Note: the PDK is modified. The flow below ran on ASAP7 with modified .lib files, in which the cells' delays, pin capacitances and power were randomly rescaled. The results are therefore not those of the original ASAP7. The other PDK files (.lef, .gds, wire RC) are unchanged.

--- src/rtl/reflet_rom_prefetch.sv ---
// Instruction prefetch stage between the program ROM and the CPU decode stage.
// Verifies the 4-byte "ASRM" boot header, then streams program bytes into a
// small credit-limited FIFO presented over a valid/ready handshake.
module reflet_rom_prefetch #(
    parameter int unsigned ADDR_WIDTH = 9,
    parameter int unsigned DEPTH      = 4,
    parameter int unsigned START_ADDR = 4
) (
    input  logic                  clk,
    input  logic                  reset,
    output logic [ADDR_WIDTH-1:0] rom_addr,
    output logic                  rom_enable,
    input  logic [7:0]            rom_data,
    output logic [7:0]            instr,
    output logic                  instr_valid,
    input  logic                  instr_ready,
    input  logic                  jump,
    input  logic [ADDR_WIDTH-1:0] jump_addr,
    output logic                  header_ok,
    output logic                  header_err
);

    localparam int unsigned PTR_W  = $clog2(DEPTH);
    localparam int unsigned CNT_W  = PTR_W + 1;
    localparam int unsigned DATA_W = 8;
    // "ASRM" packed little-end first: byte i lives at bits [8*i +: 8]
    localparam logic [31:0] HEADER = 32'h4D52_5341;

    typedef enum logic [1:0] {
        S_IDLE,
        S_CHECK,
        S_RUN,
        S_ERROR
    } state_t;

    state_t                  state_q, state_d;
    logic [ADDR_WIDTH-1:0]   pc_q, pc_d;
    logic [ADDR_WIDTH-1:0]   rom_addr_d;
    logic                    rom_enable_d;
    logic                    req_q, req_d;     // request presented on rom_addr this cycle
    logic                    infl_q, infl_d;   // rom_data this cycle belongs to us
    logic [1:0]              hdr_idx_q, hdr_idx_d;
    logic                    header_ok_d, header_err_d;

    logic [DATA_W-1:0]       mem [DEPTH];
    logic [PTR_W-1:0]        rd_q, rd_d, wr_q, wr_d;
    logic [CNT_W-1:0]        count_q, count_d, remain;
    logic [DATA_W-1:0]       instr_d;
    logic                    instr_valid_d;
    logic                    run, flush, push, pop;
    logic [DATA_W-1:0]       hdr_byte;

    // Next-state, fetch request, header compare and FIFO bookkeeping
    always_comb begin
        state_d       = state_q;
        pc_d          = pc_q;
        rom_addr_d    = rom_addr;
        rom_enable_d  = rom_enable;
        req_d         = 1'b0;
        infl_d        = req_q;
        hdr_idx_d     = hdr_idx_q;
        header_ok_d   = header_ok;
        header_err_d  = header_err;
        hdr_byte      = HEADER[{hdr_idx_q, 3'b000} +: 8];

        // FIFO: a jump in RUN flushes and suppresses both push and pop
        run     = (state_q == S_RUN);
        flush   = run && jump;
        push    = run && !jump && infl_q;
        pop     = run && !jump && instr_valid && instr_ready;
        remain  = count_q - CNT_W'(pop);
        if (flush) begin
            rd_d    = '0;
            wr_d    = '0;
            count_d = '0;
        end else begin
            rd_d    = rd_q + PTR_W'(pop);
            wr_d    = wr_q + PTR_W'(push);
            count_d = count_q + CNT_W'(push) - CNT_W'(pop);
        end

        case (state_q)
            S_IDLE: begin
                // rom_addr already holds 0 from reset, so byte 0 is sampled on this edge
                rom_enable_d = 1'b1;
                infl_d       = 1'b1;
                rom_addr_d   = ADDR_WIDTH'(1);
                req_d        = 1'b1;
                hdr_idx_d    = 2'd0;
                state_d      = S_CHECK;
            end
            S_CHECK: begin
                if (req_q && rom_addr != ADDR_WIDTH'(3)) begin
                    rom_addr_d = rom_addr + ADDR_WIDTH'(1);
                    req_d      = 1'b1;
                end
                if (infl_q) begin
                    if (rom_data != hdr_byte) begin
                        header_err_d = 1'b1;
                        rom_enable_d = 1'b0;
                        rom_addr_d   = rom_addr;
                        req_d        = 1'b0;
                        infl_d       = 1'b0;
                        state_d      = S_ERROR;
                    end else if (hdr_idx_q == 2'd3) begin
                        header_ok_d = 1'b1;
                        rom_addr_d  = ADDR_WIDTH'(START_ADDR);
                        pc_d        = ADDR_WIDTH'(START_ADDR) + ADDR_WIDTH'(1);
                        req_d       = 1'b1;
                        state_d     = S_RUN;
                    end else begin
                        hdr_idx_d = hdr_idx_q + 2'd1;
                    end
                end
            end
            S_RUN: begin
                if (jump) begin
                    infl_d     = 1'b0;
                    rom_addr_d = jump_addr;
                    pc_d       = jump_addr + ADDR_WIDTH'(1);
                    req_d      = 1'b1;
                end else if ((count_d + CNT_W'(infl_d)) < CNT_W'(DEPTH)) begin
                    rom_addr_d = pc_q;
                    pc_d       = pc_q + ADDR_WIDTH'(1);
                    req_d      = 1'b1;
                end
            end
            default: begin
                rom_enable_d = 1'b0;
                infl_d       = 1'b0;
                header_ok_d  = 1'b0;
            end
        endcase

        // Head byte is precomputed so instr/instr_valid leave straight from flops
        if (flush) begin
            instr_d = '0;
        end else if (remain != '0) begin
            instr_d = mem[rd_d];
        end else if (push) begin
            instr_d = rom_data;
        end else begin
            instr_d = '0;
        end
        instr_valid_d = (state_d == S_RUN) && (count_d != '0);
    end

    // State and control registers
    always_ff @(posedge clk or negedge reset) begin
        if (!reset) begin
            state_q     <= S_IDLE;
            pc_q        <= '0;
            rom_addr    <= '0;
            rom_enable  <= 1'b0;
            req_q       <= 1'b0;
            infl_q      <= 1'b0;
            hdr_idx_q   <= 2'd0;
            header_ok   <= 1'b0;
            header_err  <= 1'b0;
            rd_q        <= '0;
            wr_q        <= '0;
            count_q     <= '0;
            instr       <= '0;
            instr_valid <= 1'b0;
        end else begin
            state_q     <= state_d;
            pc_q        <= pc_d;
            rom_addr    <= rom_addr_d;
            rom_enable  <= rom_enable_d;
            req_q       <= req_d;
            infl_q      <= infl_d;
            hdr_idx_q   <= hdr_idx_d;
            header_ok   <= header_ok_d;
            header_err  <= header_err_d;
            rd_q        <= rd_d;
            wr_q        <= wr_d;
            count_q     <= count_d;
            instr       <= instr_d;
            instr_valid <= instr_valid_d;
        end
    end

    // FIFO storage; entries are only read after being written
    always_ff @(posedge clk) begin
        if (push) begin
            mem[wr_q] <= rom_data;
        end
    end

endmodule

--- config.mk ---
export PLATFORM = asap7
export DESIGN_NAME = reflet_rom_prefetch
export DESIGN_NICKNAME = d
export VERILOG_FILES = /design/src/rtl/reflet_rom_prefetch.sv
export SDC_FILE = /design/constraint.sdc
export NUM_CORES = 1
export LEC_CHECK = 0
export BUFFER_PORTS_ARGS = -buffer_cell BUFx4_ASAP7_75t_R
export CAP_MARGIN = 20
export CORE_MARGIN = 1.5
export CORE_UTILIZATION = 60
export CORNER = TC
export DETAILED_ROUTE_END_ITERATION = 8
export PLACE_DENSITY_LB_ADDON = 0.1
export SYNTH_ARGS = -nofsm -noshare
export SYNTH_HDL_FRONTEND = slang
export SYNTH_SLANG_ARGS = --single-unit
export TC_NLDM_LIB_FILES = /design/modified/asap7sc7p5t_AO_RVT_TT_nldm_211120.lib /design/modified/asap7sc7p5t_INVBUF_RVT_TT_nldm_220122.lib /design/modified/asap7sc7p5t_OA_RVT_TT_nldm_211120.lib /design/modified/asap7sc7p5t_SIMPLE_RVT_TT_nldm_211120.lib /design/modified/asap7sc7p5t_SEQ_RVT_TT_nldm_220123.lib
--- constraint.sdc ---
# times in ps, capacitances in fF
create_clock -name clk -period 1170 [get_ports clk]
set_input_delay 58.5 -clock clk [delete_from_list [all_inputs] [get_ports clk]]
set_output_delay 58.5 -clock clk [all_outputs]
set_load 2 [all_outputs]
--- asap7_excerpts/config.mk ---
# Excerpt of asap7/config.mk
# A value set with ?= is a default, which the design's own settings replace.
export DONT_USE_CELLS          = *x1p*_ASAP7* *xp*_ASAP7*
export DONT_USE_CELLS          += SDF* ICG*
export MIN_ROUTING_LAYER       ?= M2
export MIN_CLK_ROUTING_LAYER   ?= M4
export MAX_ROUTING_LAYER       ?= M7
--- asap7_excerpts/tech.lef ---
# Excerpt of asap7/lef/asap7_tech_1x_201209.lef
LAYER M2
  TYPE ROUTING ;
  DIRECTION HORIZONTAL ;
  WIDTH 0.018 ;
  PITCH 0.045 0.036 ;
END M2
LAYER M3
  TYPE ROUTING ;
  DIRECTION VERTICAL ;
  PITCH 0.036 ;
  WIDTH 0.018 ;
END M3
LAYER M4
  TYPE ROUTING ;
  DIRECTION HORIZONTAL ;
  PITCH 0.048 ;
  WIDTH 0.024 ;
END M4
LAYER M5
  TYPE ROUTING ;
  DIRECTION VERTICAL ;
  PITCH 0.048 ;
  WIDTH 0.024 ;
END M5
LAYER M6
  TYPE ROUTING ;
  DIRECTION HORIZONTAL ;
  PITCH 0.064 ;
  WIDTH 0.032 ;
END M6
LAYER M7
  TYPE ROUTING ;
  DIRECTION VERTICAL ;
  PITCH 0.064 ;
  WIDTH 0.032 ;
  TYPE ROUTING ;
  DIRECTION VERTICAL ;
END M7
# Excerpt of asap7/lef/asap7sc7p5t_28_R_1x_220121a.lef
SITE asap7sc7p5t
  CLASS CORE ;
  SIZE 0.054 BY 0.270 ;
END asap7sc7p5t
--- asap7_excerpts/setRC.tcl ---
# Excerpt of asap7/setRC.tcl
# Resistance in kohm and capacitance in fF, per um of wire. Final timing uses extracted values instead.
set_layer_rc -layer M2 -resistance 4.62311E-02 -capacitance 1.84542E-01
set_layer_rc -layer M3 -resistance 3.63251E-02 -capacitance 1.53955E-01
set_layer_rc -layer M4 -resistance 2.03083E-02 -capacitance 1.89434E-01
set_layer_rc -layer M5 -resistance 1.93005E-02 -capacitance 1.71593E-01
set_layer_rc -layer M6 -resistance 1.18619E-02 -capacitance 1.76146E-01
set_layer_rc -layer M7 -resistance 1.25311E-02 -capacitance 1.47030E-01
set_wire_rc -signal -resistance 3.23151E-02 -capacitance 1.73323E-01
set_wire_rc -clock -resistance 5.13971E-02 -capacitance 1.44549E-01
--- asap7_excerpts/modified/cells.lib ---
/* modified .lib: these are not the original PDK's values */
/* Excerpt of the modified library that the flow read. Cells: for some kinds of gate, the type with
   the most total area after synthesis of the first run. It also covers part of the worst setup path
   after synthesis of the first run. Some of that path's arcs have their delay table, with only the
   index points near the path's slews and loads. Of an arc's conditions, only those that set its
   delay on the path are kept. Further tables are examples, with their first few index points only.
   All files have the units and conditions of the first. Other cells, attributes and tables are
   omitted. */
/* /design/modified/asap7sc7p5t_AO_RVT_TT_nldm_211120.lib (modified) */
library (asap7sc7p5t_AO_RVT_TT_nldm_211120) {
  delay_model : table_lookup;
  capacitive_load_unit (1,ff);
  leakage_power_unit : "1pW";
  time_unit : "1ps";
  voltage_unit : "1V";
  nom_voltage : 0.7;
  lu_table_template (delay_template_7x7_x1) {
    variable_1 : input_net_transition;
    variable_2 : total_output_net_capacitance;
  }
  power_lut_template (power_template_7x7_x1) {
    variable_1 : input_transition_time;
    variable_2 : total_output_net_capacitance;
  }
  cell (AO21x1_ASAP7_75t_R) {
    area : 0.08748;
    leakage_power () {
      value : 135.893;
    }
    pin (Y) {
      direction : output;
      function : "(A1 * A2) + (B)";
      timing () {
        related_pin : "A1";
        timing_sense : positive_unate;
        timing_type : combinational;
        cell_rise (delay_template_7x7_x1) {
          index_1 ("5, 10");
          index_2 ("0.72, 1.44");
          values ( \
            "13.6311, 16.3065", \
            "14.5368, 17.211" \
          );
        }
      }
      internal_power () {
        related_pin : "B";
        when : "(!A1 * !A2)";
        rise_power (power_template_7x7_x1) {
          index_1 ("5, 10, 20");
          index_2 ("0.72, 1.44");
          values ( \
            "0.0990506, 0.103023", \
            "0.0949738, 0.0987223", \
            "0.0909793, 0.0941385" \
          );
        }
      }
    }
    pin (A1) {
      direction : input;
      capacitance : 0.517103;
    }
    pin (A2) {
      direction : input;
      capacitance : 0.530119;
    }
    pin (B) {
      direction : input;
      capacitance : 0.530785;
    }
  }
}
/* /design/modified/asap7sc7p5t_INVBUF_RVT_TT_nldm_220122.lib (modified) */
library (asap7sc7p5t_INVBUF_RVT_TT_nldm_211120) {
  lu_table_template (delay_template_7x7_x1) {
    variable_1 : input_net_transition;
    variable_2 : total_output_net_capacitance;
  }
  cell (BUFx2_ASAP7_75t_R) {
    area : 0.0729;
    leakage_power () {
      value : 137.79;
    }
    pin (Y) {
      direction : output;
      function : "A";
    }
    pin (A) {
      direction : input;
      capacitance : 0.480851;
    }
  }
  cell (BUFx6f_ASAP7_75t_R) {
    area : 0.1458;
    pin (Y) {
      direction : output;
      function : "A";
      timing () {
        related_pin : "A";
        timing_sense : positive_unate;
        timing_type : combinational;
        cell_fall (delay_template_7x7_x1) {
          index_1 ("10, 20");
          index_2 ("2.88, 5.76, 11.52");
          values ( \
            "15.5635, 17.5439, 20.8592", \
            "18.7092, 20.6614, 23.9771" \
          );
        }
      }
    }
    pin (A) {
      direction : input;
      capacitance : 1.08258;
    }
  }
  cell (INVx1_ASAP7_75t_R) {
    area : 0.04374;
    leakage_power () {
      value : 59.3442;
    }
    pin (Y) {
      direction : output;
      function : "!A";
    }
    pin (A) {
      direction : input;
      capacitance : 0.551736;
    }
  }
  cell (INVx2_ASAP7_75t_R) {
    area : 0.05832;
    pin (Y) {
      direction : output;
      function : "!A";
      timing () {
        related_pin : "A";
        timing_sense : negative_unate;
        timing_type : combinational;
        cell_fall (delay_template_7x7_x1) {
          index_1 ("10, 20, 40");
          index_2 ("1.44, 2.88, 5.76, 11.52");
          values ( \
            "6.50566, 8.75704, 12.9132, 21.2567", \
            "8.53963, 11.5499, 16.115, 24.4119", \
            "11.2138, 15.3745, 21.566, 30.9392" \
          );
        }
      }
    }
    pin (A) {
      direction : input;
      capacitance : 1.0616;
    }
  }
}
/* /design/modified/asap7sc7p5t_OA_RVT_TT_nldm_211120.lib (modified) */
library (asap7sc7p5t_OA_RVT_TT_nldm_211120) {
  lu_table_template (delay_template_7x7_x1) {
    variable_1 : input_net_transition;
    variable_2 : total_output_net_capacitance;
  }
  cell (OA21x2_ASAP7_75t_R) {
    area : 0.10206;
    leakage_power () {
      value : 170.709;
    }
    pin (Y) {
      direction : output;
      function : "(A1 * B) + (A2 * B)";
    }
    pin (A1) {
      direction : input;
      capacitance : 0.554684;
    }
    pin (A2) {
      direction : input;
      capacitance : 0.584891;
    }
    pin (B) {
      direction : input;
      capacitance : 0.572654;
    }
  }
  cell (OAI21x1_ASAP7_75t_R) {
    area : 0.11664;
    pin (Y) {
      direction : output;
      function : "(!A1 * !A2) + (!B)";
      timing () {
        related_pin : "A2";
        timing_sense : negative_unate;
        timing_type : combinational;
        cell_rise (delay_template_7x7_x1) {
          index_1 ("10, 20");
          index_2 ("0.72, 1.44");
          values ( \
            "12.2754, 15.2616", \
            "14.8662, 18.0691" \
          );
        }
      }
    }
    pin (A1) {
      direction : input;
      capacitance : 1.1124;
    }
    pin (A2) {
      direction : input;
      capacitance : 0.952497;
    }
    pin (B) {
      direction : input;
      capacitance : 1.25069;
    }
  }
}
/* /design/modified/asap7sc7p5t_SIMPLE_RVT_TT_nldm_211120.lib (modified) */
library (asap7sc7p5t_SIMPLE_RVT_TT_nldm_211120) {
  lu_table_template (delay_template_7x7_x1) {
    variable_1 : input_net_transition;
    variable_2 : total_output_net_capacitance;
  }
  power_lut_template (power_template_7x7_x1) {
    variable_1 : input_transition_time;
    variable_2 : total_output_net_capacitance;
  }
  cell (AND2x2_ASAP7_75t_R) {
    area : 0.08748;
    leakage_power () {
      value : 155.777;
    }
    pin (Y) {
      direction : output;
      function : "(A * B)";
    }
    pin (A) {
      direction : input;
      capacitance : 0.43016;
    }
    pin (B) {
      direction : input;
      capacitance : 0.468427;
    }
  }
  cell (AND3x2_ASAP7_75t_R) {
    area : 0.10206;
    pin (Y) {
      direction : output;
      function : "(A * B * C)";
      timing () {
        related_pin : "C";
        timing_sense : positive_unate;
        timing_type : combinational;
        cell_rise (delay_template_7x7_x1) {
          index_1 ("20, 40, 80");
          index_2 ("2.88, 5.76, 11.52");
          values ( \
            "33.3233, 39.9333, 51.514", \
            "36.3576, 42.9791, 54.5879", \
            "41.176, 47.9288, 59.6748" \
          );
        }
      }
    }
    pin (A) {
      direction : input;
      capacitance : 0.525508;
    }
    pin (B) {
      direction : input;
      capacitance : 0.490216;
    }
    pin (C) {
      direction : input;
      capacitance : 0.519861;
    }
  }
  cell (FAx1_ASAP7_75t_R) {
    area : 0.20412;
    leakage_power () {
      value : 203.701;
    }
    pin (CON) {
      direction : output;
      function : "(!A * !B) + (!A * !CI) + (!B * !CI)";
      timing () {
        related_pin : "CI";
        timing_sense : negative_unate;
        timing_type : combinational;
        when : "(!A * B)";
        cell_rise (delay_template_7x7_x1) {
          index_1 ("5, 10, 20");
          index_2 ("0.72, 1.44");
          values ( \
            "17.0469, 22.4101", \
            "18.4665, 23.8074", \
            "21.2431, 26.6642" \
          );
        }
      }
    }
    pin (SN) {
      direction : output;
      function : "(A * B * !CI) + (A * !B * CI) + (!A * B * CI) + (!A * !B * !CI)";
    }
    pin (A) {
      direction : input;
      capacitance : 2.11927;
    }
    pin (B) {
      direction : input;
      capacitance : 2.31618;
    }
    pin (CI) {
      direction : input;
      capacitance : 1.73357;
    }
  }
  cell (NAND2x1_ASAP7_75t_R) {
    area : 0.08748;
    leakage_power () {
      value : 74.8131;
    }
    pin (Y) {
      direction : output;
      function : "(!A) + (!B)";
      timing () {
        related_pin : "A";
        timing_sense : negative_unate;
        timing_type : combinational;
        cell_rise (delay_template_7x7_x1) {
          index_1 ("5, 10");
          index_2 ("0.72, 1.44, 2.88");
          values ( \
            "11.1035, 14.2752, 20.4614", \
            "12.939, 16.2148, 22.3803" \
          );
        }
      }
    }
    pin (A) {
      direction : input;
      capacitance : 1.0694;
    }
    pin (B) {
      direction : input;
      capacitance : 1.06956;
    }
  }
  cell (NOR2x1_ASAP7_75t_R) {
    area : 0.08748;
    leakage_power () {
      value : 82.0628;
    }
    pin (Y) {
      direction : output;
      function : "(!A * !B)";
      timing () {
        related_pin : "A";
        timing_sense : negative_unate;
        timing_type : combinational;
        cell_rise (delay_template_7x7_x1) {
          index_1 ("5, 10");
          index_2 ("0.72, 1.44, 2.88");
          values ( \
            "12.3449, 16.0767, 23.4285", \
            "14.3448, 18.1061, 25.4961" \
          );
        }
      }
      internal_power () {
        related_pin : "B";
        rise_power (power_template_7x7_x1) {
          index_1 ("5, 10");
          index_2 ("0.72, 1.44");
          values ( \
            "0.200711, 0.204645", \
            "0.194348, 0.200401" \
          );
        }
      }
    }
    pin (A) {
      direction : input;
      capacitance : 0.791074;
    }
    pin (B) {
      direction : input;
      capacitance : 0.803572;
    }
  }
  cell (OR3x1_ASAP7_75t_R) {
    area : 0.08748;
    leakage_power () {
      value : 83.9685;
    }
    pin (Y) {
      direction : output;
      function : "(A) + (B) + (C)";
    }
    pin (A) {
      direction : input;
      capacitance : 0.609254;
    }
    pin (B) {
      direction : input;
      capacitance : 0.569654;
    }
    pin (C) {
      direction : input;
      capacitance : 0.569948;
    }
  }
  cell (OR4x1_ASAP7_75t_R) {
    area : 0.10206;
    pin (Y) {
      direction : output;
      function : "(A) + (B) + (C) + (D)";
      timing () {
        related_pin : "D";
        timing_sense : positive_unate;
        timing_type : combinational;
        cell_fall (delay_template_7x7_x1) {
          index_1 ("10, 20");
          index_2 ("0.72, 1.44, 2.88");
          values ( \
            "37.3078, 41.3254, 47.8573", \
            "39.1535, 43.1918, 49.723" \
          );
        }
      }
    }
    pin (A) {
      direction : input;
      capacitance : 0.61406;
    }
    pin (B) {
      direction : input;
      capacitance : 0.568411;
    }
    pin (C) {
      direction : input;
      capacitance : 0.56421;
    }
    pin (D) {
      direction : input;
      capacitance : 0.584249;
    }
  }
  cell (TIEHIx1_ASAP7_75t_R) {
    area : 0.04374;
    leakage_power () {
      value : 0.78915;
    }
    pin (H) {
      direction : output;
      function : "1";
    }
  }
  cell (XNOR2x2_ASAP7_75t_R) {
    area : 0.16038;
    leakage_power () {
      value : 186.864;
    }
    pin (Y) {
      direction : output;
      function : "(A * B) + (!A * !B)";
      timing () {
        related_pin : "B";
        timing_sense : negative_unate;
        timing_type : combinational;
        when : "!A";
        cell_rise (delay_template_7x7_x1) {
          index_1 ("5, 10");
          index_2 ("1.44, 2.88, 5.76");
          values ( \
            "20.5867, 22.9975, 27.3824", \
            "21.7083, 24.103, 28.4888" \
          );
        }
      }
    }
    pin (A) {
      direction : input;
      capacitance : 1.12828;
    }
    pin (B) {
      direction : input;
      capacitance : 1.0908;
    }
  }
}
/* /design/modified/asap7sc7p5t_SEQ_RVT_TT_nldm_220123.lib (modified) */
library (asap7sc7p5t_SEQ_RVT_TT_nldm_220123) {
  lu_table_template (delay_template_7x7) {
    variable_1 : input_net_transition;
    variable_2 : total_output_net_capacitance;
  }
  power_lut_template (passive_power_template_7x1) {
    variable_1 : input_transition_time;
  }
  cell (DFFASRHQNx1_ASAP7_75t_R) {
    area : 0.37908;
    leakage_power () {
      value : 225.073;
    }
    pin (QN) {
      direction : output;
      function : "IQN";
      timing () {
        related_pin : "CLK";
        timing_sense : non_unate;
        timing_type : rising_edge;
        cell_fall (delay_template_7x7) {
          index_1 ("5, 10");
          index_2 ("1.44, 2.88, 5.76");
          values ( \
            "56.389, 65.1996, 78.2259", \
            "58.0622, 66.877, 79.9033" \
          );
        }
      }
    }
    pin (CLK) {
      direction : input;
      capacitance : 0.527705;
      internal_power () {
        when : "(!D * !RESETN * !SETN * !QN)";
        rise_power (passive_power_template_7x1) {
          index_1 ("5, 10, 20");
          values ( \
            "0.19492, 0.192799, 0.189236" \
          );
        }
      }
    }
    pin (D) {
      direction : input;
      capacitance : 0.640314;
    }
    pin (RESETN) {
      direction : input;
      capacitance : 0.843361;
    }
    pin (SETN) {
      direction : input;
      capacitance : 1.23057;
    }
    ff (IQN,IQNN) {
      clear : "!SETN";
      clocked_on : "CLK";
      next_state : "!D";
      preset : "!RESETN";
    }
  }
}
# results with the modified .lib
# [Yosys cells after proc, flatten, opt, wreduce, memory -nomap -nowiden]
# Memory sizes are Yosys's and may differ from the RTL's.
# Cells that the tools add are included.
[classes] shift=1 n_lt_le_gt_ge=1 mux=47 n_reduce_logical=21 bitwise=2 eq_ne=13 n_addsub=10
[op_table] cell="$mux W9" n=11
[op_table] cell="$shiftx A32 B6 Y8 const A" n=1
[op_table] cell="$add A9 B1 Y9 const B" n=3
[op_table] cell="$pmux W9 S3" n=1
[op_table] cell="$mux W8" n=3
[op_table] cell="$pmux W9 S2" n=1
[op_table] cell="$mux W1" n=16
[op_table] cell="$mux W2" n=8
[op_table] cell="$ne A2 B2 Y1 const B" n=5
[op_table] cell="$ne A9 B2 Y1 const B" n=1
[op_table] cell="$pmux W1 S3" n=3
[op_table] cell="$reduce_and A3 Y1" n=3
[op_table] cell="$reduce_bool A3 Y1" n=3
[op_table] cell="$ne A8 B8 Y1" n=1
[op_table] cell="$pmux W2 S2" n=2
[op_table] cell="$reduce_and A4 Y1" n=2
[op_table] cell="$logic_and A1 B1 Y1" n=7
[op_table] cell="$add A3 B1 Y3" n=2
[op_table] cell="$eq A2 B2 Y1 const B" n=3
[op_table] cell="$sub A3 B1 Y3" n=2
[op_table] cell="$reduce_and A5 Y1" n=1
[op_table] cell="$add A2 B1 Y2" n=2
[op_table] cell="$reduce_bool A2 Y1" n=2
[op_table] cell="$lt A3 B3 Y1 const B" n=1
[op_table] cell="other kinds (10)" n=11
[totals] n_memories=1 register_bits=43 out_inout_bits=21 input_bits=21 ramBits=32
[memory_table] memory="mem" words=4 word_bits=8 read_ports=1 rd_clocked_by_memory_dff=0 write_ports=1 line="45" source="logic [DATA_W-1:0] mem [DEPTH];"

# [Depth between registers and ports, before layout]
# Gate-level depths: netlist of the first run.
[logic_depth] word_depth=11 depth_mapped=15 ltp_nobuf=12

# [Worst setup path after synthesis of the first run]
# OpenSTA, ideal clock, no wires.
[synth_timing] kind="register to register" startpoint="register state_q[1]" endpoint="register rom_addr[0]" synth_period_minus_slack_ps=415.2 slack_ps=754.8 stages_incl_launch_ff=15 setup_time_ps=26.9 arrival_ps=388.3 n_path_buf=2 cell_sequence="DFFASRHQNx1 > INVx2 > AND3x2 > AND4x1 > INVx2 > FAx1 > XNOR2x2 > XNOR2x2 > OAI21x1 > OR4x1 > AND3x1 > BUFx6f > BUFx12f > OA21x2 > OAI21x1"
[synth_via] elab_chain_len=10 word_cells_on_any_way=18
[synth_lines] element="start, declared" line="36" source="state_t state_q, state_d;"
[synth_lines] element="start signal, assigned" line="166" source="state_q <= state_d;"
[synth_lines] element="$eq A2 B2 Y1" line="67, 82"
[synth_lines] element="$logic_and A1 B1 Y1" line="69, 70"
[synth_lines] element="$logic_and A1 B1 Y1 (on tied branches)" line="69, 70"
[synth_lines] element="$add A3 B1 Y3 / $logic_and A1 B1 Y1 (equally long branches)" line="79, 70"
[synth_lines] element="$sub A3 B1 Y3" line="79" source="count_d = count_q + CNT_W'(push) - CNT_W'(pop);"
[synth_lines] element="$mux W3" line="72" source="if (flush) begin"
[synth_lines] element="$add A3 B1 Y3" line="122" source="end else if ((count_d + CNT_W'(infl_d)) < CNT_W'(DEPTH)) begin"
[synth_lines] element="$lt A3 B3 Y1" line="122"
[synth_lines] element="$ne A3 B2 Y1 (no line)"
[synth_lines] element="$reduce_and A3 Y1 (no line)"
[synth_lines] element="end signal, assigned" line="168" source="rom_addr <= rom_addr_d;"
[synth_lines] element="end, declared" line="11" source="output logic [ADDR_WIDTH-1:0] rom_addr,"
# Several ways; a longest one is shown, not always the timed one.
# A chain may end at the register's enable or synchronous reset.

# [Worst setup path after layout of the first run]
# Ends and elaborated chain as after synthesis.

# [Cells and area after synthesis of the first run, for the excerpt's cell types]
[synth_cells_by_type] cell="DFFASRHQNx1" n=43 area_um2=16.300
[synth_cells_by_type] cell="AO21x1" n=58 area_um2=5.074
[synth_cells_by_type] cell="NOR2x1" n=47 area_um2=4.112
[synth_cells_by_type] cell="AND2x2" n=27 area_um2=2.362
[synth_cells_by_type] cell="INVx1" n=51 area_um2=2.231
[synth_cells_by_type] cell="XNOR2x2" n=11 area_um2=1.764
[synth_cells_by_type] cell="BUFx2" n=23 area_um2=1.677
[synth_cells_by_type] cell="OA21x2" n=16 area_um2=1.633
[synth_cells_by_type] cell="NAND2x1" n=17 area_um2=1.487
[synth_cells_by_type] cell="OR3x1" n=16 area_um2=1.400
[synth_cells_by_type] cell="OAI21x1" n=8 area_um2=0.933
[synth_cells_by_type] cell="OR4x1" n=5 area_um2=0.510
[synth_cells_by_type] cell="INVx2" n=7 area_um2=0.408
[synth_cells_by_type] cell="BUFx6f" n=2 area_um2=0.292
[synth_cells_by_type] cell="FAx1" n=1 area_um2=0.204
[synth_cells_by_type] cell="AND3x2" n=1 area_um2=0.102
[synth_cells_by_type] cell="TIEHIx1" n=1 area_um2=0.044
[synth_cells_by_type] cell="types not in the excerpt (27)" n=135 area_um2=22.016
[synth_cells_by_type] cell="all cells" n=469 area_um2=62.548

# [Worst setup path after synthesis of the first run, arc by arc]
# OpenSTA, ideal clock, no wires.
[synth_launch] kind="register to register" launch_clock_arrival_ps=0.0
[synth_path_arcs] cell="DFFASRHQNx1" arc="CLK to QN" edge_in_out="rise to fall" in_slew_ps=0.0 output_load_fF=3.80 cell_delay_ps=67.7
[synth_path_arcs] cell="INVx2" arc="A to Y" edge_in_out="fall to rise" in_slew_ps=42.7 output_load_fF=5.14 cell_delay_ps=23.8
[synth_path_arcs] cell="AND3x2" arc="C to Y" edge_in_out="rise to rise" in_slew_ps=28.2 output_load_fF=3.77 cell_delay_ps=36.6
[synth_path_arcs] cell="AND4x1" arc="B to Y" edge_in_out="rise to rise" in_slew_ps=23.3 output_load_fF=1.68 cell_delay_ps=35.0
[synth_path_arcs] cell="INVx2" arc="A to Y" edge_in_out="rise to fall" in_slew_ps=21.6 output_load_fF=3.77 cell_delay_ps=13.3
[synth_path_arcs] cell="FAx1" arc="CI to CON" edge_in_out="fall to rise" in_slew_ps=15.2 output_load_fF=1.12 cell_delay_ps=22.9
[synth_path_arcs] cell="XNOR2x2" arc="A to Y" edge_in_out="rise to fall" in_slew_ps=37.9 output_load_fF=0.97 cell_delay_ps=30.3
[synth_path_arcs] cell="XNOR2x2" arc="B to Y" edge_in_out="fall to rise" in_slew_ps=7.7 output_load_fF=2.31 cell_delay_ps=22.6
[synth_path_arcs] cell="OAI21x1" arc="A2 to Y" edge_in_out="rise to fall" in_slew_ps=12.0 output_load_fF=0.58 cell_delay_ps=9.6
[synth_path_arcs] cell="OR4x1" arc="D to Y" edge_in_out="fall to fall" in_slew_ps=13.7 output_load_fF=0.95 cell_delay_ps=39.3
[synth_path_arcs] cell="AND3x1" arc="C to Y" edge_in_out="fall to fall" in_slew_ps=15.5 output_load_fF=1.08 cell_delay_ps=19.1
[synth_path_arcs] cell="BUFx6f" arc="A to Y" edge_in_out="fall to fall" in_slew_ps=10.1 output_load_fF=7.11 cell_delay_ps=18.3
[synth_path_arcs] cell="BUFx12f" arc="A to Y" edge_in_out="fall to fall" in_slew_ps=11.2 output_load_fF=8.30 cell_delay_ps=17.2
[synth_path_arcs] cell="OA21x2" arc="B to Y" edge_in_out="fall to fall" in_slew_ps=9.0 output_load_fF=1.59 cell_delay_ps=19.6
[synth_path_arcs] cell="OAI21x1" arc="A2 to Y" edge_in_out="fall to rise" in_slew_ps=13.5 output_load_fF=0.64 cell_delay_ps=12.8
[synth_path_end] arrival_ps=388.3 required_time_ps=1143.1 slack_ps=754.8

# results with the modified .lib
==> impl_metrics.csv, run 1 <==
group,metric,value,unit
run_status,status,"finished clean",
die,rows,37,
power_and_ir_drop,p_leak,57.6,nW
power_and_ir_drop,irDropWorstVdd,874,uV
sta,rsz0062_at_grt,"false",
placed_design,place_congestion,0.566,
routing,ant_nets,0,
grt,first_global_vias,3970,
finish,finalInstanceArea,70.0,sq um
placed_design,dp_cells,594,
synthesis,ys_ff_latch,75,
synthesis,ys_seq_area_frac,0.410,
finish,drive_gt1_frac,0.267,
finish,num_antenna_cells,0,
clocking,clock_sinks,75,
synthesis,syn-cell-area,62.5,sq um
routing,vias_per_cell,7.32,
sta,tightest_slew,161,ps
placed_design,placed_area,67.9,sq um
clocking,clk_latency,58,ps
finish,nets,553,
grt,m4_usage,0.0264,
sta,final_hold_viol_count,0,
clocking,clock_path_buffers,2,
synthesis,yosys.area.top_type,"DFFASRHQNx1",
sta,finalSetupTns,0,ps
power_and_ir_drop,power_density,1500,nW/um^2
sta,fin_crit,506,ps
routing,vias,4466,
die,coreArea,101,sq um
placed_design,io_buffer_count,41,
grt,grt_use_total,0.0857,
grt,grt_max_degree,44,
clocking,root_buffer,"BUFx2",
finish,n_fill_cell,554,
clocking,htreeDepth,3,
grt,overflow,0,
job,max_cap_viol_count,0,
die,start_util,0.617,
sta,max-slew-margin-rel,0.497,
finish,areaGrowthSynthToFinish,11.9,%
synthesis,ys_warn_count,1,
sta,skew,6.47,ps
finish,fin_cells,610,
routing,firstDrtPassIters,4,
sta,finalSetupViolCount,0,
synthesis,synth_top_area_share,0.261,
setup_path,endpoint_kind,"flip-flop",
sta,slew_viol_final,0,
grt,grt_pass1_wl,1.96,mm
clocking,hold_buffers,0,
synthesis,synthArstFlopShare,0.573,
routing,routed_wl,1.21,mm
die,die_height,13.2,um
routing,wl_per_cell,1.98,um
sta,min_period_over_period,0.433,
setup_path,crit_arrival,544,ps
setup_path,cp_max_fo,15,
clocking,postCtsSetupBuffers,0,
hold_path,hp-class,"input pin to async pin",
grt,grt_util_m2,0.218,
grt,grt_util_m3,0.153,
sta,fmax,1980,MHz
die,num_io_pins,42,
die,die_x,13.2,um
setup_path,crit_type,"flip-flop to flip-flop",
setup_path,cp_data_required_time,1208,ps
synthesis,synth_common_cells,"AO21x1 (58), INVx1 (51), NOR2x1 (47), DFFASRHQNx1 (43), DFFHQNx1 (32)",
synthesis,avgSynthCellArea,0.133,sq um
grt,busiest_layer,"M2",
setup_path,startpoint_type,"flip-flop",
synthesis,synthDistinctLibCells,44,
clocking,clk_pin_slew,36,ps
routing,route.detailed.drc,0,
clocking,post_cts_resized,0,
clocking,tritoncts,"done",
synthesis,syn_inst,469,
placed_design,dp_hpwl,885,um
synthesis,synth_most_common_cell,"AO21x1",
synthesis,ys.flop_type,"DFFASRHQNx1",
clocking,cts-buffers-inserted,9,
synthesis,synth_area_leaders,"DFFASRHQNx1 (26%), DFFHQNx1 (15%), AO21x1 (8.1%)",
routing,drt_iter0_drc,135,
die,die_area,175,sq um
-- state kept, by name, summed over array words and instances, names as in the netlist --
name and cells:
instr 8, header_err 1, state_q 2, header_ok 1, rd_q 2, rom_addr 9, infl_q 1, hdr_idx_q 2
pc_q 9, mem 32, instr_valid 1, count_q 3, rom_enable 1, wr_q 2, req_q 1
-- cells in the final DEF, fill, tap and decap left out, types with 5 or more instances in the layout --
master / instances
XNOR2x2: 11
AO32x1: 16
OR4x1: 5
NOR2x1: 47
AO21x1: 58
AND3x1: 12
OA21x2: 16
AOI21x1: 11
INVx1: 51
DFFASRHQNx1: 43
INVx2: 8
DFFHQNx1: 32
NAND2x1: 17
OA211x2: 5
TIEHIx1: 43
OR2x2: 8
OR3x1: 16
BUFx2: 10
AND4x1: 7
BUFx4: 41
AND2x2: 27
OAI22x1: 11
OAI21x1: 8
-- per-stage QoR --
stage | hold WS, ps | worst slack (ps) | total power [W] | util
2_1_floorplan | 38.0 | 755 | 0.0000546 | -
3_3_place_gp | 55.2 | 680 | 0.0000576 | 0.670
3_5_place_dp | 56.0 | 672 | 0.0000577 | 0.670
4_1_cts | 10.0 | 667 | 0.000105 | 0.690
5_1_grt | 0.993 | 648 | 0.000108 | 0.690
6_report | 2.25 | 664 | 0.000105 | 0.690
-- final cells by class --
class                           instances  area (sq um)  share of cell area
Tap cell                               74          2.16              0.0308
Multi-Input combinational cell        303          31.4               0.449
Tie cell                               43          1.88              0.0269
Clock inverter                          4         0.583             0.00833
Sequential cell                        75          25.6               0.366
Timing Repair Buffer                   41          4.18              0.0598
Inverter                               58          2.64              0.0377
Clock buffer                           12          1.49              0.0212
-- power breakdown --
part           internal (W)  switching [W]  total (W)
combinational    0.00000405     0.00000647  0.0000106
clock             0.0000181      0.0000306  0.0000487
sequential        0.0000447    0.000000777  0.0000455
-- metal layers --
layer / routed length [um] / vias to the layer above
M5: 30 / 0
M4: 161 / 37
M1: - / 1679
M6: 0 / 0
M7: 0 / -
M3: 545 / 348
M2: 472 / 2402
-- worst max-delay path, stage by stage, from the launching register on --
cell         delay [ps]
DFFASRHQNx1         106
INVx2                36
AND3x2               40
AND4x1               36
INVx2                14
FAx1                 52
INVx1                13
OR3x1                28
OR4x1                39
AND3x1               61
OA21x2               44
OAI21x1              13
-- kinds of logic (layout without fill, tap and decap cells) --
kind of cell / after synthesis / count (layout) / synth area share
adder cells (fa/ha/maj): 1 / 1 / 0.00326
other: 1 / 43 / 0.000699
flip-flops: 75 / 75 / 0.410
XOR/XNOR: 12 / 12 / 0.0308
buffers and inverters: 90 / 115 / 0.0867
AND/OR/NAND/NOR: 149 / 149 / 0.218
AO/OA/AOI/OAI: 141 / 141 / 0.251
-- worst paths after layout --
| kind | depth (start not counted) | from | to | slack [ps] |
|---|---|---|---|---|
| hold reg to reg | 1 | pc_q[3] | pc_q[3] | 54 |
| setup reg to reg | 11 | state_q[1] | rom_addr[0] | 664 |
| setup / recovery | 11 | state_q[1] | rom_addr[0] | 664 |
| max in group asynchronous | 1 | reset | instr[7] | 1122 |
| hold / removal | 1 | reset | pc_q[5] | 2 |
| min in group clk | 2 | rom_data[5] | mem[2][5] | 21 |
(Power assumes the default switching activity.)
==> inputs of run 2 (changes only) <==
==> constraint.sdc (replaced) <==
# times in ps, capacitances in fF
create_clock -name clk -period 475 [get_ports clk]
set_input_delay 23.75 -clock clk [delete_from_list [all_inputs] [get_ports clk]]
set_output_delay 23.75 -clock clk [all_outputs]
set_load 2 [all_outputs]
# results with the modified .lib
==> impl_metrics.csv, run 2 (synthesized netlist as in run 1, its figures left out) <==
group,metric,value,unit
die,num_io_pins,42,
die,coreArea,101,sq um
hold_path,whs_path_depth,4,
clocking,htreeDepth,3,
die,rows,37,
setup_path,endpoint_kind,"flip-flop",
sta,min_period_over_period,0.912,
routing,firstDrtPassIters,4,
setup_path,reg2reg_depth,11,
power_and_ir_drop,irDropWorstVdd,1840,uV
finish,drive_gt1_frac,0.301,
clocking,root_buffer,"BUFx2",
sta,skew,7.21,ps
sta,finalSetupTns,0,ps
finish,largest_registers,"mem: 32 flops, pc_q: 9 flops, rom_addr: 9 flops",
routing,route.detailed.drc,0,
routing,routed_wl,1.23,mm
die,die_area,175,sq um
finish,largest_register_ffs,32,
finish,nets,579,
routing,drt_iter0_drc,108,
sta,rsz0062_at_grt,"false",
clocking,clk_latency,59,ps
finish,multi_input_comb_area,31.4,sq um
power_and_ir_drop,power,0.000270,W
setup_path,r2r_slack,42,ps
die,die_height,13.2,um
clocking,tritoncts,"done",
power_and_ir_drop,p_leak,60.3,nW
setup_path,startpoint_type,"flip-flop",
setup_path,reg2reg_to,"rom_addr[1]",
routing,vias_per_cell,7.15,
hold_path,hp-class,"input pin to flip-flop",
grt,grt_max_degree,44,
sta,slew_viol_final,0,
clocking,clock_sinks,75,
finish,regMostFlops,"mem",
die,die_x,13.2,um
setup_path,cp_max_fo,9,
placed_design,dp_cells,598,
sta,max-slew-margin-rel,0.359,
sta,tightest_slew,205,ps
placed_design,io_buffer_count,41,
setup_path,cp_data_required_time,516,ps
grt,grt_use_total,0.0859,
finish,n_fill_cell,527,
sta,fmax,2310,MHz
setup_path,crit_arrival,474,ps
placed_design,place_congestion,0.579,
finish,regArea,25.6,sq um
sta,fin_crit,433,ps
hold_path,worstHoldStart,"jump_addr[8]",
sta,finalSetupViolCount,0,
finish,num_antenna_cells,0,
clocking,cts-buffers-inserted,9,
hold_path,worstHoldEndpoint,"pc_q[8]",
grt,overflow,0,
clocking,clock_path_buffers,2,
job,max_cap_viol_count,0,
die,start_util,0.617,
clocking,clk_pin_slew,40,ps
power_and_ir_drop,power_density,3740,nW/um^2
finish,finalInstanceArea,72.0,sq um
finish,fin_cells,636,
finish,final_common_cell,"AO21x1",
placed_design,dp_hpwl,891,um
grt,grt_pass1_wl,1.97,mm
finish,final_cell_mix,"AO21x1 (58), INVx1 (51), NOR2x1 (47)",
setup_path,crit_type,"flip-flop to flip-flop",
routing,ant_nets,0,
grt,first_global_vias,4039,
setup_path,r2r-start,"instr_valid",
sta,final_hold_viol_count,0,
routing,wl_per_cell,1.93,um
placed_design,placed_area,68.3,sq um
run_status,status,"finished clean",
routing,vias,4549,
finish,areaGrowthSynthToFinish,15.2,%
-- run 2: cell types whose count changed in the layout (fill, tap and decap cells not counted) --
cell       previous run  this run
BUFx5                 0         1
INVx2                 8         7
CKINVDCx8             1         0
BUFx10                0         1
BUFx3                 0         4
BUFx2                10        32
BUFx16f               1         0
BUFx24                1         2
-- run 2: worst max path at each step --
stage / start / end / slack (ps) / cells past startpoint
after detailed placement: state_q[1] / rom_addr[0] / 57 / 13
after global placement: jump / rom_addr[0] / 63 / 14
after global routing: instr_valid / rom_addr[8] / 33 / 11
after CTS: instr_valid / rom_addr[8] / 48 / 11
after floorplan: state_q[1] / rom_addr[0] / 60 / 14
final: instr_valid / rom_addr[1] / 42 / 11
-- run 2: cell type report --
class / count / area share
tie: 43 / 0.0261
timing repair buffer: 67 / 0.0852
clock buffer: 14 / 0.0267
inverter: 58 / 0.0366
multi-input combinational: 303 / 0.437
tap: 74 / 0.0300
clock inverter: 2 / 0.00283
sequential: 75 / 0.356
-- run 2: what timing repair did --
action                    in CTS  in global routing
setup buffers                  0                  0
hold buffers                  17                  5
resized for setup              0                  0
hold endpoints to repair      75                 15
-- run 2: per-stage QoR --
stage | util | setup slack (ps) | hold slack (ps)
finish | 0.710 | 41.6 | 9.93
global route | 0.710 | 32.9 | 4.48
CTS | 0.707 | 47.7 | 0.271
detailed placement | 0.673 | 56.6 | 43.8
global placement | 0.673 | 62.5 | 43.1
floorplan | - | 59.8 | 3.22
-- run 2: worst max-delay path: stages (launching register included) --
cell and delay, ps:
DFFASRHQNx1 77, INVx2 23, AND5x1 53, AND2x2 30, FAx1 53, INVx1 14
OR3x1 28, OR4x1 40, AND3x1 38, BUFx3 35, AOI21x1 11, AO21x1 15
-- run 2: power breakdown --
group	total (W)	switching, W	internal, W
combinational	0.0000284	0.0000167	0.0000117
clock	0.000129	0.0000717	0.0000574
sequential	0.000112	0.00000188	0.000110
total	0.000270	0.0000903	0.000179
-- run 2: routing by layer --
metal	global-route usage	wire length, um
M7	0	0
M6	0	0
M5	0.0306	39
M4	0.0181	128
M3	0.149	552
M2	0.226	509
==> inputs of run 3 (changes only) <==
--- a/config.mk
+++ b/config.mk
@@ -5,12 +5,12 @@
 export SDC_FILE = /design/constraint.sdc
 export NUM_CORES = 1
 export LEC_CHECK = 0
-export BUFFER_PORTS_ARGS = -buffer_cell BUFx4_ASAP7_75t_R
 export CAP_MARGIN = 20
 export CORE_MARGIN = 1.5
-export CORE_UTILIZATION = 60
+export CORE_UTILIZATION = 55
 export CORNER = TC
 export DETAILED_ROUTE_END_ITERATION = 8
+export DONT_BUFFER_PORTS = 1
 export PLACE_DENSITY_LB_ADDON = 0.1
 export SYNTH_ARGS = -nofsm -noshare
 export SYNTH_HDL_FRONTEND = slang
# results with the modified .lib
==> impl_metrics.csv, run 3 (synthesized netlist as in run 1, its figures left out) <==
group,metric,value,unit
sta,setup_slack,35.8,ps
clocking,root_buffer,"BUFx4",
placed_design,placed_area,64.3,sq um
sta,finalSetupTns,0,ps
grt,grt_max_degree,44,
setup_path,cp_data_required_time,515,ps
routing,ant_nets,0,
routing,wl_per_cell,2.06,um
finish,n_fill_cell,600,
power_and_ir_drop,irDropWorstVdd,2430,uV
finish,areaGrowthSynthToFinish,11.9,%
hold_path,hp-class,"input pin to flip-flop",
finish,largest_register_ffs,32,
finish,drive_gt1_frac,0.272,
setup_path,path_buf_inv,3,
die,die_height,13.7,um
routing,m2_length,507,um
clocking,htreeDepth,3,
setup_path,cp_max_fo,8,
finish,num_antenna_cells,0,
finish,largest_registers,"mem: 32 flops, pc_q: 9 flops, rom_addr: 9 flops",
placed_design,place_congestion,0.534,
sta,fmax,2280,MHz
die,num_io_pins,42,
sta,min_period_over_period,0.925,
die,coreArea,112,sq um
sta,final_hold_viol_count,0,
routing,vias,4442,
finish,finalInstanceArea,70.0,sq um
power_and_ir_drop,p_seq_frac,0.419,
sta,fin_crit,439,ps
setup_path,crit_chain,"INVx2, AND5x1, AND2x2, FAx1, INVx1, OR3x1, OR4x1, AND3x1, BUFx3, OAI21x1, AO32x1",
grt,grt_use_total,0.0853,
die,start_util,0.558,
routing,drt_iter0_drc,150,
routing,route.detailed.drc,0,
routing,vias_per_cell,7.19,
setup_path,crit_type,"flip-flop to flip-flop",
setup_path,startpoint_type,"flip-flop",
die,die_area,187,sq um
clocking,clock_sinks,75,
setup_path,crit_arrival,479,ps
routing,dr_wl_m4,162,um
routing,routed_wl,1.27,mm
clocking,postCtsSetupBuffers,0,
power_and_ir_drop,pwr-share-clk,0.490,
finish,final_cell_mix,"AO21x1 (58), INVx1 (51), NOR2x1 (47)",
power_and_ir_drop,power_density,3840,nW/um^2
grt,overflow,0,
clocking,cts-buffers-inserted,9,
die,rows,39,
power_and_ir_drop,sw_frac_of_total,0.349,
die,die_x,13.7,um
setup_path,critPathSlowestCell,"DFFASRHQNx1",
setup_path,critPathTopFamily,"simple AND/OR/NAND/NOR gates",
clocking,clk_pin_slew,23,ps
sta,tightest_slew,191,ps
grt,grt_pass1_wl,1.99,mm
clocking,clk_latency,57,ps
setup_path,worst_path_largest_cell_delay,71,ps
grt,first_global_vias,3918,
power_and_ir_drop,p_switching,0.0000939,W
power_and_ir_drop,power,0.000269,W
sta,finalSetupViolCount,0,
sta,slew_viol_final,0,
placed_design,io_buffer_count,0,
sta,skew,3.82,ps
sta,max-slew-margin-rel,0.404,
clocking,post_cts_resized,0,
run_status,status,"finished clean",
finish,nets,557,
sta,rsz0062_at_grt,"false",
clocking,tritoncts,"done",
routing,firstDrtPassIters,4,
power_and_ir_drop,power_frac_comb,0.091,
placed_design,pre_cts_slack,43.7,ps
power_and_ir_drop,p_leak,54.7,nW
finish,final_common_cell,"AO21x1",
job,max_cap_viol_count,0,
setup_path,endpoint_kind,"flip-flop",
clocking,clock_path_buffers,2,
placed_design,dp_hpwl,886,um
finish,regMostFlops,"mem",
routing,m3_length,552,um
power_and_ir_drop,cell_internal_pwr,0.000175,W
run 3: cell types whose count changed in the layout (fill, tap and decap cells not counted):
cell,change
BUFx2,+8
BUFx24,-1
BUFx3,+1
BUFx4,-32
CKINVDCx5p33,+2
CKINVDCx6p67,+1
INVx3,+1
INVx5,-2
run 3: timing repair:
action,CTS,global route
hold buffers,36,4
endpoints found under the setup margin,0,0
endpoints found under the hold margin,89,8
run 3: final cells by class:
cell class | instances | area [sq um] | share of cell area
repair buffers | 45 | 3.35 | 0.0479
well taps | 78 | 2.27 | 0.0325
flip-flops and latches | 75 | 25.6 | 0.366
tie cells | 43 | 1.88 | 0.0269
clock inverters | 4 | 1.06 | 0.0152
clock buffers | 12 | 1.68 | 0.0240
inverters | 58 | 2.64 | 0.0377
multi-input cells | 303 | 31.4 | 0.449
run 3: final timing paths:
check	from	endpoint	slack [ps]	cells after the start
max	instr_valid	rom_addr[5]	36	11
min	jump_addr[7]	pc_q[7]	4	4
max reg2reg	instr_valid	rom_addr[5]	36	11
min reg2reg	pc_q[3]	pc_q[3]	56	1
max in group asynchronous	reset	pc_q[0]	423	2
min in group asynchronous	reset	instr[4]	5	2
run 3: through the flow:
stage	utilization	cells	hold slack [ps]
after global routing	0.625	618	0.108
after global placement	0.574	562	4.44
after CTS	0.622	614	0.233
final	0.625	618	4.10
after floorplan	-	511	3.22
after detailed placement	0.574	562	4.59
run 3: power groups by stage:
stage / sequential [W] / clock, W / combinational (W)
finish: 0.000113 / 0.000132 / 0.0000245
global route: 0.000113 / 0.000139 / 0.0000261
CTS: 0.000113 / 0.000133 / 0.0000239
detailed placement: 0.000116 / 0 / 0.0000165
global placement: 0.000116 / 0 / 0.0000163
floorplan: 0.000116 / 0 / 0.0000183
run 3: per-layer routing:
layer  part of all wire  global-route usage  up-vias
M6                    0                   0        0
M2                 0.40               0.217     2415
M7                    0                   0        -
M1                    -                   -     1687
M4                 0.13              0.0280       40
M3                 0.43               0.146      300
M5                0.037              0.0317        0
run 3: tightest hold or removal path, stage by stage:
cell and delay (ps):
AO21x1 19, AOI21x1 7, OR2x2 17, OAI22x1 9
